--- src/rtl/irq_timer_ctrl.sv ---
// Interrupt and timer unit for CP0: synchronises external request lines,
// latches level/edge requests, applies a mask, and runs a COUNT/COMPARE timer
// behind a small memory-mapped register file.
module irq_timer_ctrl #(
  parameter int unsigned          NUM_IRQ     = 6,
  parameter int unsigned          TIMER_W     = 32,
  parameter logic [NUM_IRQ-1:0]   EDGE_SEL    = '0,
  parameter int unsigned          SYNC_STAGES = 2
) (
  input  logic               clk,
  input  logic               rst,
  input  logic [NUM_IRQ-1:0] irq_in,
  input  logic               we,
  input  logic               re,
  input  logic [2:0]         addr,
  input  logic [31:0]        wdata,
  output logic [31:0]        rdata,
  output logic [NUM_IRQ-1:0] intr,
  output logic               timer_int,
  output logic               irq_any,
  output logic [4:0]         irq_id
);

  localparam int unsigned SRC_W = NUM_IRQ + 1;

  localparam logic [2:0] ADDR_PEND = 3'd0;
  localparam logic [2:0] ADDR_MASK = 3'd1;
  localparam logic [2:0] ADDR_CNT  = 3'd2;
  localparam logic [2:0] ADDR_CMP  = 3'd3;
  localparam logic [2:0] ADDR_CTRL = 3'd4;
  localparam logic [2:0] ADDR_ID   = 3'd5;

  logic [NUM_IRQ-1:0] sync_q [SYNC_STAGES];
  logic [NUM_IRQ-1:0] hist_q;
  logic [NUM_IRQ-1:0] sync_last;
  logic [NUM_IRQ-1:0] edge_det;

  logic [SRC_W-1:0]   pend_q, pend_d;
  logic [SRC_W-1:0]   mask_q, mask_d;
  logic [TIMER_W-1:0] count_q, count_d;
  logic [TIMER_W-1:0] compare_q, compare_d;
  logic [1:0]         ctrl_q, ctrl_d;
  logic [31:0]        rdata_q, rdata_d;

  logic               wr_pend, wr_mask, wr_cnt, wr_cmp, wr_ctrl;
  logic [SRC_W-1:0]   w1c;
  logic               timer_en, auto_reload, match;
  logic [SRC_W-1:0]   active;
  logic               id_valid;
  logic [4:0]         id_c;

  assign sync_last   = sync_q[SYNC_STAGES-1];
  assign edge_det    = sync_last & ~hist_q;
  assign timer_en    = ctrl_q[0];
  assign auto_reload = ctrl_q[1];
  assign match       = timer_en && (count_q == compare_q);

  assign wr_pend = we && (addr == ADDR_PEND);
  assign wr_mask = we && (addr == ADDR_MASK);
  assign wr_cnt  = we && (addr == ADDR_CNT);
  assign wr_cmp  = we && (addr == ADDR_CMP);
  assign wr_ctrl = we && (addr == ADDR_CTRL);
  assign w1c     = wr_pend ? wdata[SRC_W-1:0] : '0;

  assign intr      = pend_q[NUM_IRQ-1:0] & mask_q[NUM_IRQ-1:0];
  assign timer_int = pend_q[NUM_IRQ] & mask_q[NUM_IRQ];
  assign active    = {timer_int, intr};
  assign irq_any   = |active;
  assign irq_id    = id_c;
  assign rdata     = rdata_q;

  // Lowest active index wins; timer sits at index NUM_IRQ (lowest priority).
  always_comb begin
    id_c     = 5'd0;
    id_valid = 1'b0;
    for (int i = 0; i < int'(SRC_W); i++) begin
      if (active[i] && !id_valid) begin
        id_c     = 5'(i);
        id_valid = 1'b1;
      end
    end
  end

  // Next-state for pending, mask, timer and control registers.
  always_comb begin
    pend_d    = pend_q;
    mask_d    = mask_q;
    count_d   = count_q;
    compare_d = compare_q;
    ctrl_d    = ctrl_q;

    for (int i = 0; i < int'(NUM_IRQ); i++) begin
      if (EDGE_SEL[i]) begin
        // A new edge in the same cycle as W1C must not be lost.
        pend_d[i] = (pend_q[i] & ~w1c[i]) | edge_det[i];
      end else begin
        pend_d[i] = sync_last[i];
      end
    end

    pend_d[NUM_IRQ] = (pend_q[NUM_IRQ] & ~w1c[NUM_IRQ]) | match;
    if (wr_cmp) begin
      pend_d[NUM_IRQ] = 1'b0;
    end

    if (timer_en) begin
      count_d = (match && auto_reload) ? '0 : count_q + TIMER_W'(1);
    end
    if (wr_cnt)  count_d   = wdata[TIMER_W-1:0];
    if (wr_cmp)  compare_d = wdata[TIMER_W-1:0];
    if (wr_mask) mask_d    = wdata[SRC_W-1:0];
    if (wr_ctrl) ctrl_d    = wdata[1:0];
  end

  // Read mux sampled on re; registers are read before this cycle's write lands.
  always_comb begin
    rdata_d = rdata_q;
    if (re) begin
      case (addr)
        ADDR_PEND: rdata_d = 32'(pend_q);
        ADDR_MASK: rdata_d = 32'(mask_q);
        ADDR_CNT:  rdata_d = 32'(count_q);
        ADDR_CMP:  rdata_d = 32'(compare_q);
        ADDR_CTRL: rdata_d = 32'(ctrl_q);
        ADDR_ID:   rdata_d = {id_valid, 26'd0, id_c};
        default:   rdata_d = 32'd0;
      endcase
    end
  end

  // Input synchroniser chain plus edge-history flop.
  always_ff @(posedge clk) begin
    if (rst) begin
      for (int s = 0; s < int'(SYNC_STAGES); s++) sync_q[s] <= '0;
      hist_q <= '0;
    end else begin
      sync_q[0] <= irq_in;
      for (int s = 1; s < int'(SYNC_STAGES); s++) sync_q[s] <= sync_q[s-1];
      hist_q <= sync_last;
    end
  end

  // Register file state.
  always_ff @(posedge clk) begin
    if (rst) begin
      pend_q    <= '0;
      mask_q    <= '0;
      count_q   <= '0;
      compare_q <= '1;
      ctrl_q    <= '0;
      rdata_q   <= '0;
    end else begin
      pend_q    <= pend_d;
      mask_q    <= mask_d;
      count_q   <= count_d;
      compare_q <= compare_d;
      ctrl_q    <= ctrl_d;
      rdata_q   <= rdata_d;
    end
  end

endmodule

--- config.mk ---
export PLATFORM = ihp-sg13g2
export DESIGN_NAME = irq_timer_ctrl
export DESIGN_NICKNAME = d
export VERILOG_FILES = /design/src/rtl/irq_timer_ctrl.sv
export SDC_FILE = /design/constraint.sdc
export NUM_CORES = 1
export LEC_CHECK = 0
export ABC_AREA = 1
export BUFFER_PORTS_ARGS = -buffer_cell sg13g2_buf_2
export CORE_MARGIN = 20
export CORE_UTILIZATION = 25
export CTS_BUF_LIST = sg13g2_buf_4 sg13g2_buf_8
export CTS_CLUSTER_SIZE = 6
export DETAILED_ROUTE_END_ITERATION = 16
export PLACE_DENSITY = 0.52
export SLEW_MARGIN = 10
export SYNTH_ARGS = -nofsm -noshare
export SYNTH_HDL_FRONTEND = slang
export SYNTH_SLANG_ARGS = --single-unit
--- constraint.sdc ---
create_clock -name clk -period 4.85 [get_ports clk]
set_input_delay 0.485 -clock clk [delete_from_list [all_inputs] [get_ports clk]]
set_output_delay 0.485 -clock clk [all_outputs]
set_load 0.05 [all_outputs]
--- ihp-sg13g2_excerpts/config.mk ---
# Excerpt of ihp-sg13g2/config.mk
# A value set with ?= is a default, which the design's own settings replace.
export DONT_USE_CELLS += \
sg13g2_lgcp_1 \
sg13g2_sighold \
sg13g2_slgcp_1 \
sg13g2_dfrbp_2
export IO_PLACER_V ?= Metal2
export IO_PLACER_H ?= Metal3
export MIN_ROUTING_LAYER    ?= Metal2
export MAX_ROUTING_LAYER    ?= Metal5
--- ihp-sg13g2_excerpts/tech.lef ---
# Excerpt of ihp-sg13g2/lef/sg13g2_tech.lef
LAYER Metal1
  TYPE ROUTING ;
  DIRECTION HORIZONTAL ;
  PITCH 0.42 ;
  WIDTH 0.16 ;
END Metal1
LAYER Metal2
  TYPE ROUTING ;
  DIRECTION VERTICAL ;
  PITCH 0.48 ;
  WIDTH 0.20 ;
END Metal2
LAYER Metal3
  TYPE ROUTING ;
  DIRECTION HORIZONTAL ;
  PITCH 0.42 ;
  WIDTH 0.20 ;
END Metal3
LAYER Metal4
  TYPE ROUTING ;
  DIRECTION VERTICAL ;
  PITCH 0.48 ;
  WIDTH 0.20 ;
END Metal4
LAYER Metal5
  TYPE ROUTING ;
  DIRECTION HORIZONTAL ;
  PITCH 0.42 ;
  WIDTH 0.20 ;
END Metal5
# Excerpt of ihp-sg13g2/lef/sg13g2_stdcell.lef
SITE CoreSite
  CLASS CORE ;
  SIZE 0.48 BY 3.78 ;
END CoreSite
--- ihp-sg13g2_excerpts/setRC.tcl ---
# Excerpt of ihp-sg13g2/setRC.tcl
# kohm/um and pF/um, for estimates until the routed wires are extracted.
set_layer_rc -layer Metal2 -resistance 2.53519E-03 -capacitance 1.69121E-04
set_layer_rc -layer Metal3 -resistance 1.54329E-03 -capacitance 1.82832E-04
set_layer_rc -layer Metal4 -resistance 6.31424E-04 -capacitance 1.66454E-04
set_layer_rc -layer Metal5 -resistance 6.84051E-04 -capacitance 8.57431E-05
set_wire_rc -signal -resistance 2.07259E-03 -capacitance 1.73072E-04
set_wire_rc -clock -resistance 2.48603E-03 -capacitance 1.44812E-04
--- ihp-sg13g2_excerpts/cells.lib ---
/* An excerpt, not the whole library; the values are those that the flow read. Cells: for some kinds
   of gate, the type with the most instances after synthesis of run 1. It also covers part of the
   worst setup path after synthesis of run 1. Some of that path's arcs have their delay table, in
   full. Everything else is left out. */
/* ihp-sg13g2/lib/sg13g2_stdcell_typ_1p20V_25C.lib */
library (sg13g2_stdcell_typ_1p20V_25C) {
  delay_model : table_lookup;
  capacitive_load_unit (1,pf);
  leakage_power_unit : "1pW";
  time_unit : "1ns";
  voltage_unit : "1V";
  input_threshold_pct_fall : 50;
  input_threshold_pct_rise : 50;
  nom_temperature : 25;
  nom_voltage : 1.2;
  output_threshold_pct_fall : 50;
  output_threshold_pct_rise : 50;
  slew_lower_threshold_pct_fall : 20;
  slew_lower_threshold_pct_rise : 20;
  slew_upper_threshold_pct_fall : 80;
  slew_upper_threshold_pct_rise : 80;
  operating_conditions (sg13g2_stdcell_typ_1p20V_25C) {
    process : 1;
    temperature : 25;
    voltage : 1.2;
  }
  lu_table_template (TIMING_DELAY_7x7ds1) {
    variable_1 : input_net_transition;
    variable_2 : total_output_net_capacitance;
  }
  cell (sg13g2_a21oi_1) {
    area : 9.072;
    cell_leakage_power : 114.477;
    pin (Y) {
      direction : "output";
      function : "!((A1*A2)+B1)";
      max_capacitance : 0.3;
    }
    pin (A1) {
      direction : "input";
      capacitance : 0.00301392;
    }
    pin (A2) {
      direction : "input";
      capacitance : 0.00304949;
    }
    pin (B1) {
      direction : "input";
      capacitance : 0.00287829;
    }
  }
  cell (sg13g2_buf_8) {
    area : 23.5872;
    pin (X) {
      direction : "output";
      function : "A";
      max_capacitance : 2.4;
      timing () {
        related_pin : "A";
        timing_sense : positive_unate;
        timing_type : combinational;
        cell_rise (TIMING_DELAY_7x7ds1) {
          index_1 ("0.0186, 0.0966, 0.174, 0.3294, 0.6408, 1.263, 2.5074");
          index_2 ("0.001, 0.1872, 0.312, 0.5184, 0.864, 1.44, 2.4");
          values ( \
            "0.0558704, 0.128711, 0.172578, 0.244419, 0.365035, 0.565099, 0.898737", \
            "0.0936785, 0.167695, 0.211413, 0.283443, 0.403843, 0.604508, 0.938082", \
            "0.118276, 0.194256, 0.23788, 0.309986, 0.430223, 0.630608, 0.964049", \
            "0.153844, 0.234287, 0.277558, 0.348997, 0.468887, 0.668695, 1.00243", \
            "0.202884, 0.292883, 0.335451, 0.406911, 0.526009, 0.725633, 1.05896", \
            "0.269509, 0.377137, 0.419155, 0.489546, 0.608051, 0.806617, 1.13888", \
            "0.359444, 0.487487, 0.536873, 0.606497, 0.725066, 0.923544, 1.25452" \
          );
        }
      }
    }
    pin (A) {
      direction : "input";
      capacitance : 0.00856578;
    }
  }
  cell (sg13g2_dfrbpq_1) {
    area : 48.9888;
    cell_leakage_power : 510.516;
    pin (Q) {
      direction : "output";
      function : "IQ";
      max_capacitance : 0.3;
    }
    pin (CLK) {
      direction : "input";
      capacitance : 0.00276968;
    }
    pin (D) {
      direction : "input";
      capacitance : 0.00141962;
    }
    pin (RESET_B) {
      direction : "input";
      capacitance : 0.00508666;
    }
    ff (IQ,IQN) {
      clear : "RESET_B'";
      clocked_on : "CLK";
      next_state : "D";
    }
  }
  cell (sg13g2_inv_1) {
    area : 5.4432;
    cell_leakage_power : 63.0032;
    pin (Y) {
      direction : "output";
      function : "!(A)";
      max_capacitance : 0.3;
    }
    pin (A) {
      direction : "input";
      capacitance : 0.00286745;
    }
  }
  cell (sg13g2_nand2_1) {
    area : 7.2576;
    cell_leakage_power : 81.2456;
    pin (Y) {
      direction : "output";
      function : "!(A*B)";
      max_capacitance : 0.3;
    }
    pin (A) {
      direction : "input";
      capacitance : 0.00288593;
    }
    pin (B) {
      direction : "input";
      capacitance : 0.00297812;
    }
  }
  cell (sg13g2_nand3_1) {
    area : 9.072;
    pin (Y) {
      direction : "output";
      function : "!(A*B*C)";
      max_capacitance : 0.3;
      timing () {
        related_pin : "A";
        timing_sense : negative_unate;
        timing_type : combinational;
        cell_fall (TIMING_DELAY_7x7ds1) {
          index_1 ("0.0186, 0.0966, 0.174, 0.3294, 0.6408, 1.263, 2.5074");
          index_2 ("0.001, 0.0234, 0.039, 0.0648, 0.108, 0.18, 0.3");
          values ( \
            "0.0439296, 0.180243, 0.273306, 0.426913, 0.684112, 1.11264, 1.82685", \
            "0.0694206, 0.217081, 0.310674, 0.464647, 0.722055, 1.15111, 1.86538", \
            "0.0856332, 0.252329, 0.347774, 0.502035, 0.759518, 1.18809, 1.90242", \
            "0.108146, 0.311207, 0.416124, 0.575859, 0.834069, 1.2623, 1.97746", \
            "0.140848, 0.401689, 0.527262, 0.708536, 0.98259, 1.41476, 2.12781", \
            "0.187646, 0.531913, 0.692326, 0.915855, 1.23504, 1.70455, 2.43509", \
            "0.254861, 0.712685, 0.926169, 1.21319, 1.61689, 2.17871, 2.99382" \
          );
        }
      }
    }
    pin (A) {
      direction : "input";
      capacitance : 0.00287977;
    }
    pin (B) {
      direction : "input";
      capacitance : 0.00300949;
    }
    pin (C) {
      direction : "input";
      capacitance : 0.00297917;
    }
  }
  cell (sg13g2_o21ai_1) {
    area : 9.072;
    cell_leakage_power : 126.64;
    pin (Y) {
      direction : "output";
      function : "!((A1+A2)*B1)";
      max_capacitance : 0.3;
    }
    pin (A1) {
      direction : "input";
      capacitance : 0.00337155;
    }
    pin (A2) {
      direction : "input";
      capacitance : 0.0033406;
    }
    pin (B1) {
      direction : "input";
      capacitance : 0.00320963;
    }
  }
}
# Word-level counts from Yosys, hierarchy flattened
# Memory sizes are Yosys's and may differ from the RTL's. A register that Yosys moved wholly into a read port is not among the register bits.
# Cells that the tools add are included.
# Widths: inputs -> output; s select.
[word_totals]
ff_bits = 106
out_inout_bits = 45
mem_count = 1
ram_bits = 12
word_cells = 67
inputBits = 45
[memory_table]
columns = ["memory", "depth", "width", "read_ports", "rd_clocked_by_memory_dff", "write_ports", "line", "source"]
rows = [
  ["sync_q", 2, 6, 2, 1, 2, "33", "logic [NUM_IRQ-1:0] sync_q [SYNC_STAGES];"],
]
[classes]
add_sub_neg = 1
mux = 23
bitwise = 7
reduce_logical = 23
eq_ne = 6
[op_table]
columns = ["op", "n"]
rows = [
  ["$pmux 32 s6", 1],
  ["$mux 32", 3],
  ["$add 32x1->32 const B", 1],
  ["$eq 32x32->1", 1],
  ["$mux 5", 5],
  ["$logic_and 1x1->1", 13],
  ["$mux 6", 2],
  ["$mux 1", 11],
  ["$mux 7", 1],
  ["$reduce_or 7->1", 1],
  ["$and 6x6->6", 1],
  ["$eq 3x2->1 const B", 2],
  ["$eq 3x3->1 const B", 2],
  ["$logic_not 1->1", 6],
  ["$eq 3x1->1 const B", 1],
  ["$logic_not 3->1", 1],
  ["$or 1x1->1", 3],
  ["$and 1x1->1", 2],
  ["$reduce_bool 2->1", 1],
  ["$reduce_or 2->1", 1],
  ["$not 1->1", 1],
]

# Logic depth before layout (Yosys ltp)
# Gate-level depths: netlist of run 1.
[depth]
word_depth = 21
depth_mapped = 15
depth_no_buf = 14

# Least setup slack after synthesis of run 1
# No wires, ideal clock.
[synth_timing]
path_kind = "reg2reg"
from = "register count_q[1]"
to = "register count_q[28]"
setup_slack_ps = 2755
n_path_buf = 1
required_ps = 4724
setup_ps = 126
period_less_slack_ps = 2095
path_stages_with_launch = 16
t_arrival_ps = 1969
path_cell_list = "dfrbpq_1 buf_8 nand2_2 nor3_2 nand4_1 nor3_2 nand4_1 nor3_2 nand4_1 nor3_2 nand3_1 nor3_2 nand2_1 nand2_1 nand3_1 a21oi_1"
[synth_via]
elab_chain_cells = 6
[synth_lines]
columns = ["element", "line", "source"]
rows = [
  ["start: declaration", "40", "logic [TIMER_W-1:0] count_q, count_d;"],
  ["start signal: assignment", "155", "count_q <= count_d;"],
  ["parallel branches: the longest is 3 deep, another holds $add 32x1->32", "-", ""],
  ["$mux 32 (*)", "107", "count_d = (match && auto_reload) ? '0 : count_q + TIMER_W'(1);"],
  ["$mux 32 (*)", "106", "if (timer_en) begin"],
  ["$mux 32 (*)", "109", "if (wr_cnt) count_d = wdata[TIMER_W-1:0];"],
]
# Every way passes the cells marked *. The select of a mux whose other input is x is not followed.
# A chain may end at the register's enable or synchronous reset.

# Final worst setup path of run 1
[layout_timing]
from = "register count_q[1]"
to = "register count_q[29]"
# The elaborated chain is that of the path after synthesis.

# Use of the excerpt's cells after synthesis of run 1
[synth_cell_usage]
columns = ["cell", "n", "total_area_um2"]
rows = [
  ["dfrbpq_1", 124, 6074.6],
  ["a21oi_1", 115, 1043.3],
  ["inv_1", 90, 489.9],
  ["o21ai_1", 83, 753.0],
  ["nand2_1", 62, 450.0],
  ["nand3_1", 33, 299.4],
  ["buf_8", 2, 47.2],
  ["types not in the excerpt (21)", 239, 2321.6],
  ["all cells", 748, 11478.9],
]

# Cell delays on the worst setup path before layout of run 1
# No wires, ideal clock.
[synth_path_start]
path_kind = "reg2reg"
launch_clock_arrival_ns = 0.0000
[synth_arcs]
columns = ["cell", "arc", "edges", "input_slew_ns", "output_load_pF", "arc_delay_ns", "out_arrival_ns"]
rows = [
  ["dfrbpq_1", "CLK -> Q", "rise -> rise", 0.0000, 0.0087, 0.1698, 0.1698],
  ["buf_8", "A -> X", "rise -> rise", 0.0467, 0.0231, 0.0782, 0.2480],
  ["nand2_2", "B -> Y", "rise -> fall", 0.0263, 0.0143, 0.0652, 0.3132],
  ["nor3_2", "C -> Y", "fall -> rise", 0.0659, 0.0104, 0.1036, 0.4168],
  ["nand4_1", "A -> Y", "rise -> fall", 0.1067, 0.0114, 0.1730, 0.5898],
  ["nor3_2", "C -> Y", "fall -> rise", 0.1671, 0.0088, 0.1215, 0.7113],
  ["nand4_1", "A -> Y", "rise -> fall", 0.1120, 0.0136, 0.1931, 0.9044],
  ["nor3_2", "C -> Y", "fall -> rise", 0.1893, 0.0117, 0.1401, 1.0445],
  ["nand4_1", "A -> Y", "rise -> fall", 0.1311, 0.0140, 0.2034, 1.2479],
  ["nor3_2", "C -> Y", "fall -> rise", 0.1960, 0.0088, 0.1264, 1.3744],
  ["nand3_1", "A -> Y", "rise -> fall", 0.1156, 0.0140, 0.1615, 1.5358],
  ["nor3_2", "C -> Y", "fall -> rise", 0.1470, 0.0203, 0.1732, 1.7090],
  ["nand2_1", "A -> Y", "rise -> fall", 0.1745, 0.0058, 0.0946, 1.8036],
  ["nand2_1", "A -> Y", "fall -> rise", 0.0714, 0.0029, 0.0437, 1.8472],
  ["nand3_1", "A -> Y", "rise -> fall", 0.0332, 0.0030, 0.0613, 1.9086],
  ["a21oi_1", "A1 -> Y", "fall -> rise", 0.0526, 0.0014, 0.0606, 1.9692],
]
[synth_capture]
t_arrival_ns = 1.9692
required_ns = 4.7238
setup_slack_ns = 2.7546

==> results of run 1 <==
## critical path, stage by stage (launching register included)
cell      delay (ns)
dfrbpq_1        0.25
nand2_2         0.11
nor3_2          0.15
nand4_1         0.22
nor3_2          0.15
nand4_1         0.25
nor3_2          0.17
nand4_1         0.25
nor3_2          0.15
nand3_1         0.22
nor3_2          0.24
nand2_1         0.11
nand2_1         0.05
nand3_1         0.08
a21oi_1         0.08
## power by group
part | switching (mW) | internal, mW | total (mW)
clock | 0.358 | 0.740 | 1.10
combinational | 0.109 | 0.0467 | 0.156
sequential | 0.0171 | 1.40 | 1.41
## final timing paths
check | from | slack (ns) | endpoint | cells after the start
setup / recovery | count_q[1] | 2.24 | count_q[29] | 14
hold / removal | sync_q[1][2] | 0.25 | pend_q[2] | 1
setup reg to reg | count_q[1] | 2.24 | count_q[29] | 14
hold reg to reg | sync_q[1][2] | 0.25 | pend_q[2] | 1
## Yosys cell counts
| cell type | n | area (sq um) |
|---|---|---|
| nand4_1 | 6 | 65.3 |
| o21ai_1 | 83 | 753 |
| nand3_1 | 33 | 299 |
| nor3_2 | 5 | 81.6 |
| dfrbpq_1 | 124 | 6070 |
| and3_1 | 1 | 12.7 |
| or2_1 | 1 | 9.07 |
| nor3_1 | 8 | 72.6 |
| inv_1 | 90 | 490 |
| nor4_1 | 3 | 32.7 |
| nand2_2 | 2 | 21.8 |
| tielo | 1 | 7.26 |
| and4_1 | 2 | 29.0 |
| a22oi_1 | 69 | 749 |
| tiehi | 1 | 7.26 |
| buf_2 | 1 | 9.07 |
| and2_1 | 4 | 36.3 |
| nand2_1 | 62 | 450 |
| a21oi_1 | 115 | 1040 |
| xnor2_1 | 10 | 145 |
| a221oi_1 | 6 | 87.1 |
| nor2_1 | 32 | 232 |
| nand2b_1 | 9 | 81.6 |
| nand3b_1 | 1 | 12.7 |
| buf_1 | 50 | 363 |
| xor2_1 | 4 | 58.1 |
| nor2b_1 | 23 | 209 |
| buf_8 | 2 | 47.2 |
## per-stage QoR
| step | utilization [%] | setup slack (ns) | cells |
|---|---|---|---|
| 6_report | 32.3 | 2.24 | 1019 |
| 5_1_grt | 32.3 | 1.95 | 1019 |
| 4_1_cts | 32.3 | 2.27 | 1019 |
| 3_5_place_dp | 29.6 | 2.29 | 966 |
| 3_3_place_gp | 29.6 | 2.41 | 966 |
| 2_1_floorplan | - | 2.75 | 872 |
## layout make-up
cell class                      count  area, sq um  area share (%)
Sequential cell                   124         6070            42.3
Tie cell                          126          914            6.37
Timing Repair Buffer              147         1220            8.53
Inverter                           90          490            3.41
Multi-Input combinational cell    479         4480            31.2
Clock buffer                       49         1160            8.05
Clock inverter                      4         21.8           0.152
## per-layer routing
layer,up-vias,wire length [um]
Metal1,3089,-
Metal3,61,12900
Metal4,0,330
Metal5,-,0
Metal2,2537,14600
## state kept, by name, summed over array words and instances, names as in the netlist
name and cells:
pend_q 7, sync_q 12, compare_q 32, rdata 32, mask_q 7, ctrl_q 2, count_q 32
## kinds of logic after synthesis
group | share of synthesized area (%)
AND/OR/NAND/NOR | 14.3
AO/OA/AOI/OAI | 22.9
XOR/XNOR | 1.77
other | 0.126
flip-flops | 52.9
buffers and inverters | 7.92
==> impl_metrics.env, run 1 <==
export IMPL_ys_types=28
export IMPL_track_usage_pct=5.78
export IMPL_fin_crit_ns=2.61
export IMPL_fin_setup_tns_ns=0
export IMPL_drv_cap=0
export IMPL_num_rows=55
export IMPL_dieHeight_um=254
export IMPL_failed_checks="max-fanout violations"
export IMPL_via_per_inst=5.58
export IMPL_io_pin_count=90
export IMPL_ys_seq_area_share_pct=52.9
export IMPL_status="complete, but fails checks"
export IMPL_grtUsagemetal4_pct=0.0334
export IMPL_grt_start_max_net_pins=17
export IMPL_tightest_slew_ns=0.560
export IMPL_power_ir_vdd_worst_mv=6.05
export IMPL_fin_area_sq_um=14400
export IMPL_gr_total_overflow=0
export IMPL_slew_violations=0
export IMPL_grtUsagemetal2_pct=14.0
export IMPL_power_mw=2.67
export IMPL_worst_setup_path_end_kind="register"
export IMPL_top_usage_layer="Metal2"
export IMPL_cts_setup_buffers=0
export IMPL_ant_nets=0
export IMPL_synth_seq_cells=124
export IMPL_core_region_area_sq_um=44500
export IMPL_syn_area_sq_um=11500
export IMPL_drive_gt1_share_pct=14.0
export IMPL_drv_fanout=1
export IMPL_die_x_um=254
export IMPL_cts_resized=0
export IMPL_leakagePower_nw=1940
export IMPL_dieArea_sq_um=64700
export IMPL_wl_per_cell_um=27.3
export IMPL_wirelength_um=27800
export IMPL_cts_root_buf="buf_8"
export IMPL_power_density_nw_per_um2=186
export IMPL_cp_data_required_time_ns=5.02
export IMPL_worstPathMaxFanout=7
export IMPL_clock_skew_ns=0.00658
export IMPL_dr_pass1_iters=5
export IMPL_cts_buffers=49
export IMPL_synth_warnings=1
export IMPL_syn_inst=748
export IMPL_min_path_type="register to register"
export IMPL_grt_first_pass_wirelength_um=42600
export IMPL_drtIter0Drc=265
export IMPL_avgSynthCellArea_sq_um=15.3
export IMPL_place_congestion=0.485
export IMPL_num_vias=5687
export IMPL_grt_pass1_vias=6057
export IMPL_cts_tree="done"
export IMPL_fmax_ghz=0.383
export IMPL_htree_levels=5
export IMPL_start_util_pct=25.8
export IMPL_slew_headroom_pct=77.7
export IMPL_setup_viol=0
export IMPL_nNetsFinal=1062
export IMPL_clk_latency_ns=0.31
export IMPL_worstPathArrival_ns=2.79
export IMPL_diodes=0
export IMPL_startpoint_type="register"
export IMPL_clock_sinks=124
export IMPL_clk_pin_slew_ns=0.02
export IMPL_post_route_drc_count=0
export IMPL_port_buffer_count=87
export IMPL_hpwl_um=22000
export IMPL_final_cell_mix="dfrbpq_1 (124), tiehi (124), a21oi_1 (115), inv_1 (94), buf_2 (87)"
export IMPL_cts_buffer_depth=3
export IMPL_fin_crit_sh_pct=53.9
export IMPL_area_growth_pct=25.1
export IMPL_finalHoldViolations=0
export IMPL_ctsHoldBuffers=0
export IMPL_tap_cells=0
export IMPL_path_class="register to register"
export IMPL_hold_ws_ns=0.254
export IMPL_fillers=2982
export IMPL_dpl_cell_area_sq_um=13200
export IMPL_grt_metal3_usage_pct=9.52
export IMPL_rsz0062_at_grt="false"
export IMPL_antenna_found_initial=0
(Power assumes the default switching activity.)
==> run 2, diff against run 1 <==
Clock period 4.85 ns to 2.6 ns, I/O delays scaled along.
==> impl_metrics.env, run 2 (same netlist as run 1, synthesis figures left out) <==
export IMPL_worstPathArrival_ns=2.39
export IMPL_multi_input_comb_area_sq_um=4480
export IMPL_reg2reg_to="count_q[30]"
export IMPL_clock_skew_ns=0.00558
export IMPL_p_comb_share_pct=5.9
export IMPL_pwr_share_seq_pct=53.1
export IMPL_ant_nets=0
export IMPL_clk_latency_ns=0.30
export IMPL_hpwl_um=22300
export IMPL_crit_reg2reg_launch="count_q[1]"
export IMPL_switchingPower_uw=893
export IMPL_path_cells="nand2_2, nor3_2, nand4_1, nor3_2, nand4_1, nor3_2, nand4_1, nor3_2, nand3_1, nor3_2, nand2_1, nand2_1, nand3_1, a21oi_1"
export IMPL_hold_depth=2
export IMPL_grt_pass1_vias=6205
export IMPL_cts_buffer_depth=3
export IMPL_tap_cells=0
export IMPL_worstPathMaxFanout=7
export IMPL_slew_headroom_pct=76.7
export IMPL_place_congestion=0.485
export IMPL_antenna_found_initial=0
export IMPL_cp_data_required_time_ns=2.77
export IMPL_rsz0062_at_grt="false"
export IMPL_io_pin_count=90
export IMPL_finalHoldViolations=0
export IMPL_setup_viol=0
export IMPL_worstRegToRegCells=14
export IMPL_drv_cap=0
export IMPL_status="complete, but fails checks"
export IMPL_grt_first_pass_wirelength_um=42900
export IMPL_final_cell_mix="dfrbpq_1 (124), tiehi (124), a21oi_1 (115), inv_1 (94), buf_2 (91)"
export IMPL_slew_violations=0
export IMPL_fmax_ghz=0.450
export IMPL_fin_crit_ns=2.22
export IMPL_drtIter0Drc=200
export IMPL_post_route_drc_count=0
export IMPL_fin_crit_sh_pct=85.5
export IMPL_area_growth_pct=25.8
export IMPL_cts_setup_buffers=0
export IMPL_power_ir_vdd_worst_mv=4.91
export IMPL_startpoint_type="register"
export IMPL_worst_setup_path_end_kind="register"
export IMPL_crit_path_frequent_cell="nor3_2"
export IMPL_dieHeight_um=254
export IMPL_cts_tree="done"
export IMPL_diodes=0
export IMPL_die_x_um=254
export IMPL_cts_buffers=49
export IMPL_via_per_inst=5.61
export IMPL_hold_ws_ns=0.113
export IMPL_leakagePower_nw=1930
export IMPL_startpoint="count_q[1]"
export IMPL_register_area_sq_um=6070
export IMPL_clk_pin_slew_ns=0.02
export IMPL_drv_fanout=1
export IMPL_dieArea_sq_um=64700
export IMPL_core_region_area_sq_um=44500
export IMPL_failed_checks="max-fanout violations"
export IMPL_num_vias=5741
export IMPL_power_density_nw_per_um2=344
export IMPL_path_class="register to register"
export IMPL_cts_root_buf="buf_8"
export IMPL_wl_per_cell_um=27.3
export IMPL_track_usage_pct=5.82
export IMPL_switching_share_pct=18.0
export IMPL_port_buffer_count=87
export IMPL_fillers=3024
export IMPL_start_util_pct=25.8
export IMPL_slowest_stage="dfrbpq_1"
export IMPL_dr_pass1_iters=6
export IMPL_min_path_type="primary input to register"
export IMPL_wirelength_um=27900
export IMPL_nNetsFinal=1066
export IMPL_hold_start="irq_in[5]"
export IMPL_htree_levels=5
export IMPL_slowest_delay_ns=0.24
export IMPL_fin_setup_tns_ns=0
export IMPL_ctsHoldBuffers=0
export IMPL_power_mw=4.97
export IMPL_drive_gt1_share_pct=14.7
export IMPL_gr_total_overflow=0
export IMPL_rrSetupSlack_ns=0.38
export IMPL_clock_sinks=124
export IMPL_grt_start_max_net_pins=17
export IMPL_worstHoldEndpoint="sync_q[0][5]"
export IMPL_clkPwrFrac_pct=41.0
export IMPL_cts_resized=0
export IMPL_p_int_mw=4.07
export IMPL_num_rows=55
export IMPL_tightest_slew_ns=0.584
run 2: changes by cell type in the layout (fill, tap and decap cells not counted), sizes merged:
cell	before	now
buf	196	200
run 2: worst max-delay path by stage:
stage	endpoint	slack, ns
finish	count_q[30]	0.38
global route	count_q[30]	0.09
CTS	count_q[30]	0.38
detailed placement	count_q[30]	0.39
global placement	count_q[28]	0.42
floorplan	count_q[28]	0.50
run 2: area by class of cell:
type / count / area share (%)
sequential: 124 / 42.1
inverter: 90 / 3.39
clock inverter: 4 / 0.151
tie: 126 / 6.33
multi-input combinational: 479 / 31.0
timing repair buffer: 151 / 9.01
clock buffer: 49 / 8.00
run 2: critical path, delay by kind of cell (launching register included):
kind             cells  cell delay, ns
AO/OA/AOI/OAI        1            0.07
flip-flops           1            0.24
AND/OR/NAND/NOR     13            1.78
run 2: power groups by stage:
stage               Combinational [mW]  Clock, mW  Sequential [mW]
finish                           0.292       2.04             2.64
global route                     0.328       2.16             2.64
CTS                              0.295       2.07             2.64
detailed placement               0.293          0             2.66
global placement                 0.294          0             2.66
floorplan                        0.142          0             2.69
run 2: routing by layer:
layer / wire, um / track usage, %
Metal5: 0 / 0
Metal2: 14600 / 14.1
Metal3: 12800 / 9.60
Metal4: 428 / 0
run 2: through the flow:
step                      util [%]  worst slack [ns]  cell area [sq um]  std cells
after floorplan                  -             0.505              12400        872
after detailed placement      29.8             0.390              13300        970
after global routing          32.4            0.0887              14400       1023
after CTS                     32.4             0.376              14400       1023
after global placement        29.8             0.422              13300        970
final                         32.4             0.378              14400       1023
==> run 3, diff against run 2 <==
Settings changed: ABC_AREA 1 to default.
==> impl_metrics.env, run 3 <==
export IMPL_fin_setup_tns_ns=0
export IMPL_slowest_delay_ns=0.37
export IMPL_yosys_top_cells_count="dfrbpq_1 (124), nand2_1 (113), nand3_1 (67), o21ai_1 (60)"
export IMPL_fin_area_sq_um=15100
export IMPL_track_usage_pct=6.00
export IMPL_worst_setup_path_end_kind="register"
export IMPL_ctsHoldBuffers=0
export IMPL_worstPathArrival_ns=2.18
export IMPL_ys_types=35
export IMPL_cts_tree="done"
export IMPL_wl_per_cell_um=29.3
export IMPL_finalHoldViolations=0
export IMPL_area_growth_pct=20.9
export IMPL_setup_ws_ns=0.599
export IMPL_grtUsagemetal2_pct=14.7
export IMPL_post_route_drc_count=0
export IMPL_hpwl_um=24700
export IMPL_final_core_util_pct=30.9
export IMPL_syn_area_sq_um=12500
export IMPL_fin_crit_ns=2.00
export IMPL_tap_cells=0
export IMPL_fin_crit_sh_pct=76.9
export IMPL_tightest_slew_ns=0.495
export IMPL_setup_viol=0
export IMPL_via_per_inst=5.71
export IMPL_path_class="register to register"
export IMPL_fmax_ghz=0.500
export IMPL_num_vias=6052
export IMPL_dieArea_sq_um=69400
export IMPL_place_congestion=0.528
export IMPL_dr_pass1_iters=4
export IMPL_synth_warnings=1
export IMPL_post_place_ws_ns=0.653
export IMPL_io_pin_count=90
export IMPL_port_buffer_count=87
export IMPL_slew_headroom_pct=80.2
export IMPL_grt_pass1_vias=6334
export IMPL_grt_metal3_usage_pct=9.77
export IMPL_path_cells="xnor2_1, nand4_1, nor4_1, and4_1, buf_1, nor2_2, a221oi_1, o21ai_1"
export IMPL_leakagePower_nw=2170
export IMPL_grtUsagemetal4_pct=0
export IMPL_synth_top_cell_by_area="dfrbpq_1"
export IMPL_top_usage_layer="Metal2"
export IMPL_cts_root_buf="buf_8"
export IMPL_cp_data_required_time_ns=2.78
export IMPL_core_region_area_sq_um=48900
export IMPL_failed_checks="max-fanout violations"
export IMPL_clock_sinks=124
export IMPL_fillers=3323
export IMPL_cts_setup_buffers=0
export IMPL_slowest_stage="and4_1"
export IMPL_drv_cap=0
export IMPL_rsz0062_at_grt="false"
export IMPL_hold_ws_ns=0.103
export IMPL_cts_buffers=49
export IMPL_yosys_cell_count_top_type="dfrbpq_1"
export IMPL_slew_violations=0
export IMPL_netlist_area_leader_share_pct=48.7
export IMPL_cts_buffer_depth=3
export IMPL_grt_start_max_net_pins=17
export IMPL_syn_inst=806
export IMPL_startpoint_type="register"
export IMPL_power_density_nw_per_um2=339
export IMPL_ant_nets=0
export IMPL_final_cell_mix="dfrbpq_1 (124), tiehi (124), nand2_1 (113), buf_2 (88), nand3_1 (67)"
export IMPL_drv_fanout=1
export IMPL_clk_pin_slew_ns=0.03
export IMPL_cts_resized=0
export IMPL_num_rows=58
export IMPL_min_path_type="primary input to register"
export IMPL_synth_area_top_cells="dfrbpq_1 (49%), nand2_1 (6.6%), nand3_1 (4.9%)"
export IMPL_power_ir_vdd_worst_mv=20.2
export IMPL_synth_seq_cells=124
export IMPL_wirelength_um=31000
export IMPL_diodes=0
export IMPL_gr_total_overflow=0
export IMPL_clk_latency_ns=0.31
export IMPL_die_x_um=263
export IMPL_synthFlopType="dfrbpq_1"
export IMPL_worstPathMaxFanout=8
export IMPL_ys_seq_area_share_pct=48.7
export IMPL_htree_levels=5
export IMPL_grt_first_pass_wirelength_um=46100
export IMPL_start_util_pct=25.5
export IMPL_dieHeight_um=263
export IMPL_antenna_found_initial=0
export IMPL_avgSynthCellArea_sq_um=15.5
export IMPL_nNetsFinal=1102
export IMPL_dpl_cell_area_sq_um=13900
export IMPL_drive_gt1_share_pct=13.3
export IMPL_status="complete, but fails checks"
export IMPL_clock_skew_ns=0.00824
export IMPL_drtIter0Drc=222
[run 3: cell count changes in the layout (fill, tap and decap cells not counted), moves of 24 or more]
cell      previous run  this run
a22oi_1             69        42
nand2b_1             9        44
nand2_1             62       113
inv_1               94        23
a21oi_1            115        35
nor2_1              32        56
nand3_1             33        67
[run 3: layout make-up]
type / instances / area [sq um] / share of cell area, %
clock buffer: 49 / 1160 / 7.66
inverter: 19 / 103 / 0.685
tie: 126 / 914 / 6.06
timing repair buffer: 153 / 1270 / 8.41
multi-input combinational: 584 / 5560 / 36.8
clock inverter: 4 / 21.8 / 0.144
sequential: 124 / 6070 / 40.2
[run 3: cells by family (layout without fill, tap and decap cells)]
kind of cell    count (synthesis)  after routing  synth area share, %
flops                         124            124                 48.7
xor+xnor                       35             35                 4.07
buf+inv                        96            225                 6.71
compound gates                156            156                 12.6
simple gates                  387            387                 26.8
mux                             6              6                 1.03
other cells                     2            126                0.116
[run 3: worst max-delay path, delay by kind of cell (launching register included)]
family / cells / cell delay [ns]
AOI/OAI and AO/OA: 2 / 0.26
xor gates and xnor gates: 1 / 0.16
buffers and inverters: 1 / 0.24
DFF: 1 / 0.27
and+or+nand+nor: 4 / 0.96
[run 3: metal layers]
layer | wire length, um | share of wire, %
Metal2 | 16200 | 52
Metal3 | 13900 | 45
Metal4 | 915 | 3.0
Metal5 | 0 | 0
[run 3: stage by stage]
stage	power (mW)	cells
after floorplan	2.97	930
after global placement	3.08	1006
after detailed placement	3.08	1006
after CTS	5.15	1059
after global routing	5.30	1059
final	5.11	1059
[run 3: report_power, final]
| group | switching, mW | internal [mW] | total, mW |
|---|---|---|---|
| Sequential | 0.0755 | 2.64 | 2.71 |
| Combinational | 0.221 | 0.125 | 0.346 |
| Clock | 0.671 | 1.38 | 2.05 |
[run 3: worst paths after layout]
| path | from | to | slack, ns | cells past startpoint |
|---|---|---|---|---|
| max | count_q[2] | count_q[27] | 0.60 | 8 |
| min | irq_in[4] | sync_q[0][4] | 0.10 | 2 |
| max reg2reg | count_q[2] | count_q[27] | 0.60 | 8 |
| min reg2reg | sync_q[1][5] | pend_q[5] | 0.25 | 1 |
